--- src/rtl/uart_pkg.sv ---
// Shared UART definitions: parity mode encodings, receiver state encoding and
// the default bit period. Shared by the receiver and the matching transmitter.
package uart_pkg;

  localparam int unsigned PARITY_NONE          = 0;
  localparam int unsigned PARITY_EVEN          = 1;
  localparam int unsigned PARITY_ODD           = 2;
  localparam int unsigned DEFAULT_CLKS_PER_BIT = 27;

  typedef enum logic [2:0] {
    RX_IDLE,
    RX_START,
    RX_DATA,
    RX_PARITY,
    RX_STOP
  } rx_state_e;

endpackage

--- src/rtl/uart_sync2.sv ---
// Two-flop synchroniser for an asynchronous single-bit input, with a
// configurable reset value so an idle-high line does not fake an edge.
module uart_sync2 #(
  parameter logic RST_VAL = 1'b1
) (
  input  logic clk,
  input  logic rst,
  input  logic d,
  output logic q
);

  logic meta_q, meta_d;
  logic sync_q, sync_d;

  always_comb begin
    meta_d = d;
    sync_d = meta_q;
  end

  always_ff @(posedge clk) begin
    if (rst) begin
      meta_q <= RST_VAL;
      sync_q <= RST_VAL;
    end else begin
      meta_q <= meta_d;
      sync_q <= sync_d;
    end
  end

  assign q = sync_q;

endmodule

--- src/rtl/uart_rx_param.sv ---
// Parametrised UART receiver: mid-bit sampling, start-glitch rejection,
// parity/framing flags and a one-word holding register with overrun detect.
module uart_rx_param
  import uart_pkg::*;
#(
  parameter int unsigned CLKS_PER_BIT = DEFAULT_CLKS_PER_BIT,
  parameter int unsigned DATA_BITS    = 8,
  parameter int unsigned PARITY_MODE  = PARITY_EVEN,
  parameter int unsigned STOP_BITS    = 1,
  parameter int unsigned MSB_FIRST    = 1
) (
  input  logic                 clk_3125,
  input  logic                 rst,
  input  logic                 rx,
  output logic [DATA_BITS-1:0] rx_data,
  output logic                 rx_valid,
  input  logic                 rx_ready,
  output logic                 rx_parity_err,
  output logic                 rx_frame_err,
  output logic                 rx_overrun,
  output logic                 rx_busy
);

  localparam int unsigned CNT_W = $clog2(CLKS_PER_BIT);
  localparam int unsigned HALF  = CLKS_PER_BIT / 2;
  localparam int unsigned BIT_W = $clog2(DATA_BITS + 1);

  localparam logic [CNT_W-1:0] HALF_M1   = CNT_W'(HALF - 1);
  localparam logic [CNT_W-1:0] BIT_END   = CNT_W'(CLKS_PER_BIT - 1);
  localparam logic [BIT_W-1:0] LAST_BIT  = BIT_W'(DATA_BITS - 1);
  localparam logic             LAST_STOP = 1'(STOP_BITS - 1);

  logic rx_s;

  uart_sync2 #(.RST_VAL(1'b1)) u_sync (
    .clk (clk_3125),
    .rst (rst),
    .d   (rx),
    .q   (rx_s)
  );

  rx_state_e            state_q, state_d;
  logic [CNT_W-1:0]     cnt_q, cnt_d;
  logic [BIT_W-1:0]     bit_cnt_q, bit_cnt_d;
  logic                 stop_cnt_q, stop_cnt_d;
  logic [DATA_BITS-1:0] shreg_q, shreg_d;
  logic                 pe_q, pe_d;
  logic                 fe_q, fe_d;
  logic                 break_wait_q, break_wait_d;
  logic [DATA_BITS-1:0] data_q, data_d;
  logic                 valid_q, valid_d;
  logic                 perr_q, perr_d;
  logic                 ferr_q, ferr_d;
  logic                 overrun_q, overrun_d;
  logic                 busy_q, busy_d;

  logic                 bit_tick;
  logic                 commit;
  logic                 fe_commit;

  // Frame FSM and bit timer
  always_comb begin
    state_d      = state_q;
    cnt_d        = cnt_q + CNT_W'(1);
    bit_cnt_d    = bit_cnt_q;
    stop_cnt_d   = stop_cnt_q;
    shreg_d      = shreg_q;
    pe_d         = pe_q;
    fe_d         = fe_q;
    break_wait_d = break_wait_q & ~rx_s;
    commit       = 1'b0;
    fe_commit    = fe_q;
    bit_tick     = (cnt_q == BIT_END);

    case (state_q)
      RX_IDLE: begin
        cnt_d      = '0;
        bit_cnt_d  = '0;
        stop_cnt_d = 1'b0;
        pe_d       = 1'b0;
        fe_d       = 1'b0;
        // After a break the line must return high before a new start counts
        if (!rx_s && !break_wait_q) state_d = RX_START;
      end
      RX_START: begin
        if (cnt_q == HALF_M1) begin
          cnt_d   = '0;
          state_d = rx_s ? RX_IDLE : RX_DATA;
        end
      end
      RX_DATA: begin
        if (bit_tick) begin
          cnt_d     = '0;
          bit_cnt_d = bit_cnt_q + BIT_W'(1);
          if (MSB_FIRST != 0) shreg_d = {shreg_q[DATA_BITS-2:0], rx_s};
          else                shreg_d = {rx_s, shreg_q[DATA_BITS-1:1]};
          if (bit_cnt_q == LAST_BIT)
            state_d = (PARITY_MODE == PARITY_NONE) ? RX_STOP : RX_PARITY;
        end
      end
      RX_PARITY: begin
        if (bit_tick) begin
          cnt_d   = '0;
          state_d = RX_STOP;
          if (PARITY_MODE == PARITY_ODD) pe_d = (rx_s != ~^shreg_q);
          else                           pe_d = (rx_s != ^shreg_q);
        end
      end
      RX_STOP: begin
        if (bit_tick) begin
          cnt_d      = '0;
          stop_cnt_d = stop_cnt_q + 1'b1;
          fe_d       = fe_q | ~rx_s;
          fe_commit  = fe_q | ~rx_s;
          if (stop_cnt_q == LAST_STOP) begin
            commit       = 1'b1;
            break_wait_d = ~rx_s;
            state_d      = RX_IDLE;
          end
        end
      end
      default: state_d = RX_IDLE;
    endcase
  end

  // Holding register and handshake
  always_comb begin
    data_d    = data_q;
    valid_d   = valid_q;
    perr_d    = perr_q;
    ferr_d    = ferr_q;
    overrun_d = 1'b0;
    busy_d    = (state_d != RX_IDLE);

    if (valid_q && rx_ready) valid_d = 1'b0;
    if (commit) begin
      if (valid_q && !rx_ready) begin
        overrun_d = 1'b1;
      end else begin
        valid_d = 1'b1;
        data_d  = shreg_q;
        perr_d  = pe_q;
        ferr_d  = fe_commit;
      end
    end
  end

  always_ff @(posedge clk_3125) begin
    if (rst) begin
      state_q      <= RX_IDLE;
      cnt_q        <= '0;
      bit_cnt_q    <= '0;
      stop_cnt_q   <= 1'b0;
      shreg_q      <= '0;
      pe_q         <= 1'b0;
      fe_q         <= 1'b0;
      break_wait_q <= 1'b0;
      data_q       <= '0;
      valid_q      <= 1'b0;
      perr_q       <= 1'b0;
      ferr_q       <= 1'b0;
      overrun_q    <= 1'b0;
      busy_q       <= 1'b0;
    end else begin
      state_q      <= state_d;
      cnt_q        <= cnt_d;
      bit_cnt_q    <= bit_cnt_d;
      stop_cnt_q   <= stop_cnt_d;
      shreg_q      <= shreg_d;
      pe_q         <= pe_d;
      fe_q         <= fe_d;
      break_wait_q <= break_wait_d;
      data_q       <= data_d;
      valid_q      <= valid_d;
      perr_q       <= perr_d;
      ferr_q       <= ferr_d;
      overrun_q    <= overrun_d;
      busy_q       <= busy_d;
    end
  end

  assign rx_data       = data_q;
  assign rx_valid      = valid_q;
  assign rx_parity_err = perr_q;
  assign rx_frame_err  = ferr_q;
  assign rx_overrun    = overrun_q;
  assign rx_busy       = busy_q;

endmodule

--- config.mk ---
export PLATFORM = asap7
export DESIGN_NAME = uart_rx_param
export DESIGN_NICKNAME = d
export VERILOG_FILES = /design/src/rtl/uart_pkg.sv /design/src/rtl/uart_sync2.sv /design/src/rtl/uart_rx_param.sv
export SDC_FILE = /design/constraint.sdc
export NUM_CORES = 1
export LEC_CHECK = 0
export BUFFER_PORTS_ARGS = -buffer_cell BUFx2_ASAP7_75t_R
export CAP_MARGIN = 20
export CORE_UTILIZATION = 36
export CORNER = WC
export DETAILED_ROUTE_END_ITERATION = 16
export SETUP_SLACK_MARGIN = 20.0
export SYNTH_ARGS = -nofsm -noshare
export SYNTH_HDL_FRONTEND = slang
export SYNTH_SLANG_ARGS = --single-unit
--- constraint.sdc ---
# times in ps, capacitances in fF
create_clock -name clk_3125 -period 470 [get_ports clk_3125]
set_clock_uncertainty 10 [all_clocks]
set_input_delay 70.5 -clock clk_3125 [delete_from_list [all_inputs] [get_ports clk_3125]]
set_output_delay 70.5 -clock clk_3125 [all_outputs]
set_load 1 [all_outputs]
# After elaboration in Yosys (flattened, before gate mapping)
# Index checks and enable logic that the tools add are counted.
# classes
bitwise	5
magnitude_cmp	0
div_mod_pow	0
muxes	31
reduce_logical	19
shifts	0
multipliers	0
n_eq_ne	11
add_sub_neg	3
# op_table
cell	count
two-way mux 3 bit	7
case mux 3 bit (5 select lines)	1
case mux 5 bit (3 select lines)	1
two-way mux 1 bit	14
two-way mux 5 bit	2
AND reduction 2 bit	5
case mux 4 bit (2 select lines)	1
XOR reduction 8 bit	1
equality test 3 x 2 -> 1 bit, second input constant	2
inequality test 2 bit, second input constant	3
case mux 1 bit (2 select lines)	3
nonzero test 2 bit	3
adder 5 x 1 -> 5 bit, second input constant	1
equality test 5 x 4 -> 1 bit, second input constant	1
equality test 5 bit, second input constant	1
adder 4 x 1 -> 4 bit, second input constant	1
equality test 4 x 3 -> 1 bit, second input constant	1
two-way mux 4 bit	1
equality test 3 x 1 -> 1 bit, second input constant	1
equality test 3 bit, second input constant	1
logical AND 1 bit	3
logical NOT 1 bit	3
logical NOT 3 bit	1
NOT 1 bit	3
8 further kinds	8
# word_totals
word_cells	85
romBits	0
register_bits	39
out_inout_bits	13
memories	0
input_bits	4
latch_bits	0
ramBits	0

# Longest topological paths before layout
# depth
ltp_word	5
ltp_mapped	8
ltp_nobuf	5

# Modules after synthesis
# From an unflattened synthesis, not the netlist that was laid out.
# hier_totals
hier_cells	223
hier_area_um2	28.854
# modules_own_cells
mod	area_per_inst_um2	seq_area_each_um2	cells_per_inst	n_inst
uart_rx_param	27.848	10.789	217	1
uart_sync2	1.006	0.583	6	1

# Worst setup path after synthesis
# Ideal clock, no wire load.
# synth_timing
path_type	register to register
start	register cnt_q[1]
end	register ferr_q (netlist: rx_frame_err)
setup_time_ps	27.3
path_slack_ps	46.4
arrival_ps	386.3
n_path_buf	3
t_required_ps	432.7
synth_period_minus_slack_ps	423.6
path_stages_with_launch	9
cell_sequence	DFFHQNx1 NOR2x1 AND4x1 BUFx6f AND4x2 BUFx6f OR2x2 OA211x2 BUFx3
# synth_via
elab_chain_len	4
elab_cells_between_ends	6
cone_classes	eq/ne (1); mux (4); reduce/logical (1)
# synth_lines
element	line_no	rtl
start, declared	uart_rx_param.sv:43	logic [CNT_W-1:0] cnt_q, cnt_d;
start signal, assigned	uart_rx_param.sv:166	cnt_q <= cnt_d;
equality test 5 bit *	uart_rx_param.sv:73	bit_tick = (cnt_q == BIT_END);
two-way mux 1 bit	uart_rx_param.sv:110	if (bit_tick) begin
two-way mux 1 bit	uart_rx_param.sv:75	case (state_q)
AND reduction 2 bit (no source line)	n/a	
end signal, assigned	uart_rx_param.sv:176	ferr_q <= ferr_d;
end, declared	uart_rx_param.sv:53	logic ferr_q, ferr_d;
# Every way passes the cells marked *; elsewhere a longest branch is shown, timed or not.
# A chain may end at the register's enable or synchronous reset.

# Worst setup path after layout
# layout_timing
start	register cnt_q[0]
end	register bit_cnt_q[1]
# layout_via
elab_chain_len	3
# layout_lines
element	line_no	rtl
equality test 5 bit	uart_rx_param.sv:73	
inequality test 2 bit (no source line)	n/a	
AND reduction 2 bit (no source line)	n/a	
end signal, assigned	uart_rx_param.sv:167	bit_cnt_q <= bit_cnt_d;
end, declared	uart_rx_param.sv:44	logic [BIT_W-1:0] bit_cnt_q, bit_cnt_d;
# Every way passes these cells.

==> results.md <==
* Status: completed
* Die height at around 11 µm
* Vias at 1,689
* Max Clk Rate at 2350 MHz
* CTS tree: built
* Top post-synthesis cells by area: DFFHQNx1 40%, OA211x2 7.9%, XNOR2x2 5.7%, INVx1 5.5%, AO21x1 5.0%
* Slew @ Worst Pin at approximately 120 ps
* Worst Hold Class: in2reg
* Post-CTS resize count at 0
* Worst Setup End Kind: flop
* Vias in the first global route at 1,591
* DRC viols at 0
* Post-Synthesis Net Count at about 230
* Area leader, netlist: DFFHQNx1
* Post-synth top area share at 40.5%
* Layout cell share with drive strength beyond 1 at roughly two fifths
* Final hold violations at 0
* CTS Buf Count at 5
* Clk slew on worst S/H paths at about 58 ps
* Worst Path Required at about 520 ps
* Sink Count at 39
* DP HPWL at approximately 300 µm
* Commonest cells after routing, fill and taps aside: 39 x DFFHQNx1, 35 x INVx1, 27 x BUFx2, 19 x OA211x2, 16 x AO21x1
* Power Dens Cells at roughly 4000 nW/µm²
* R2R depth at 5
* Hold Buf Count CTS at 0
* Fillers at 375
* Rows at 32
* Avg Cell Area, Syn at roughly 0.12 µm²
* Reg2reg setup slack at approximately 45 ps
* Critical path arrival at approximately 470 ps
* Seq/Total Area, Yosys at 40.5%
* Clk root buf: BUFx2
* Drt wl/cell at 1.42 µm
* Synth Instances at 225
* Finished Core Util at between 30% and 40%
* GRT Residual Overflow at 0
* Combinational fraction of design power at 4.5%
* Pleak at roughly 400 nW
* Crit start category: flop
* Crit path largest cell delay at 118 ps
* Sequential Power Share at 65.9%
* Multi-input logic area at approximately 13 µm²
* Drt pass-1 iters at 3
* Overall die area at about 120 µm²
* Initial core utilization at 36.9%
* Crit path from: cnt_q[0]$_SDFF_PP0_
* M4 WL at between 30 and 40 µm
* Post-Syn Area at 28.1 µm²
* Routed M2 length at around 190 µm
* IO buf count at 16
* Setup violators final at 0
* Synth cell types at 30
* Cells along the critical path: INVx1 -> OR5x1 -> OR4x1 -> XOR2x2 -> AND2x2
* DRC marker count from the first detailed-route iteration at 49
* Sw Pwr at ~0.027 mW
* Final ANT Viol Nets at 0
* FF/Latch Area at 11.4 µm²
* Setup crit end: bit_cnt_q[1]$_SDFFE_PP0P_
* Area delta synth->final at 6.02%
* RSZ-0062 raised after global routing: false
* Worst skew pair latency at 80 ps
* Nets at 230
* First-pass GRT wire length at 694 µm
* Largest net degree at the start of global routing at 26
* Vias per inst at 5.82
* Ys Warns at 1
* Drt total wl at 411 µm
* Core box area at ~76 µm²
* Worst r2r dst: bit_cnt_q[1]$_SDFFE_PP0P_
* Ports at 17
* Most common cell after layout, fill and taps aside: DFFHQNx1
* CP max stage cell: DFFHQNx1
* Clock power share at approximately 30%
* Post-CTS Setup Bufs at 0
* Maximum vdd ir drop at 0.880 mV
* GRT Overall Usage at 4.51%
* FF+latch count, synth at 39
* # diodes at 0
* Sw Ratio at roughly 23%
* Maxcap violations at 0
* RR Startpoint: cnt_q[0]$_SDFF_PP0_
* Relative slew slack at just over 60%
* Die extent in x at 10.8 µm
* Crit Path Max Fanout at 7
* H-tree Lvls at 2
* Clock buffer depth at 2
* Final setup TNS at 0 ps
* Crit path kind: reg2reg
* Final worst path period need at around 420 ps
* Max-slew violations at 0
* M3 WL post-DR at 175 µm
* Routability cong. at 0.520
* Part of the cycle the worst path needs at around nine tenths
* Internal at 0.0904 mW
==> synth_stat cells (all sizes together) <==
cell type and count:
NAND2 14, OR2 11, NOR2 9, DFFHQN 39
AND4 4, AO222 1, AND3 9, AO31 1
XOR2 2, OAI21 2, OR4 2, OA211 19
AO221 1, OR5 1, AND2 5, INV 36
OR3 8, OA21 3, AO21 16, BUF 28
AND5 1, AOI21 3, XNOR2 10
==> registers in the layout (all words and copies together) (netlist names), 3 cells and up <==
| register | count |
|---|---|
| rx_data | 8 |
| bit_cnt_q | 4 |
| cnt_q | 5 |
| state_q | 3 |
| shreg_q | 8 |
==> kinds of logic (layout without fill, tap and decap cells) <==
family	count (synthesis)	count (layout)	share of synthesized area (%)
flops	39	39	40.5
compound gates	46	46	18.0
simple gates	64	64	20.8
xor+xnor	12	12	6.85
buf+inv	64	65	13.9
==> layout make-up <==
type	count	area share [%]
clock buffers	6	1.47
clock inverters	1	0.245
inverters	36	5.34
multi-input cells	122	43.0
flip-flops and latches	39	38.2
well taps	64	6.27
repair buffers	22	5.44
==> per-layer routing <==
| metal | part of all wire, % | up-vias | global-route usage, % |
|---|---|---|---|
| M2 | 46 | 885 | 10.9 |
| M5 | 2.7 | 0 | 1.70 |
| M3 | 43 | 77 | 7.95 |
| M1 | - | 717 | - |
| M6 | 0 | 0 | 0 |
| M7 | 0 | - | 0 |
| M4 | 7.8 | 10 | 1.67 |
==> worst min-delay path by stage <==
stage	startpoint	to	slack [ps]	depth (start not counted)
floorplan	u_sync.meta_q$_SDFF_PP1_	u_sync.q$_SDFF_PP1_	57	1
global placement	u_sync.meta_q$_SDFF_PP1_	u_sync.q$_SDFF_PP1_	58	1
detailed placement	u_sync.meta_q$_SDFF_PP1_	u_sync.q$_SDFF_PP1_	58	1
CTS	rx	u_sync.meta_q$_SDFF_PP1_	4	2
global route	rx	u_sync.meta_q$_SDFF_PP1_	0.4	2
finish	rx	u_sync.meta_q$_SDFF_PP1_	6	2
==> worst max-delay path: cells and delay by family, from the launching register on <==
family | cells | cell delay, ps
XOR/XNOR | 1 | 52
buffers and inverters | 1 | 30
flip-flops | 1 | 118
AND/OR/NAND/NOR | 3 | 193
==> power groups by stage <==
stage	Sequential (mW)	Clock [mW]	Combinational, mW
final	0.0779	0.0350	0.00531
after global routing	0.0780	0.0380	0.00559
after CTS	0.0779	0.0359	0.00533
after detailed placement	0.0813	0	0.00531
after global placement	0.0813	0	0.00533
after floorplan	0.0812	0	0.00455
==> stage by stage <==
step / instance area (µm²) / setup slack [ps] / std cells / power, mW / hold slack [ps]
after floorplan: 28.1 / 46.4 / 225 / 0.0857 / 57.4
after global placement: 29.3 / 58.3 / 283 / 0.0866 / 57.8
after detailed placement: 29.3 / 56.9 / 283 / 0.0866 / 57.9
after CTS: 29.8 / 48.0 / 290 / 0.119 / 4.00
after global routing: 29.8 / 33.3 / 290 / 0.122 / 0.406
final: 29.8 / 45.1 / 290 / 0.118 / 5.81
(Power assumes the default switching activity.)
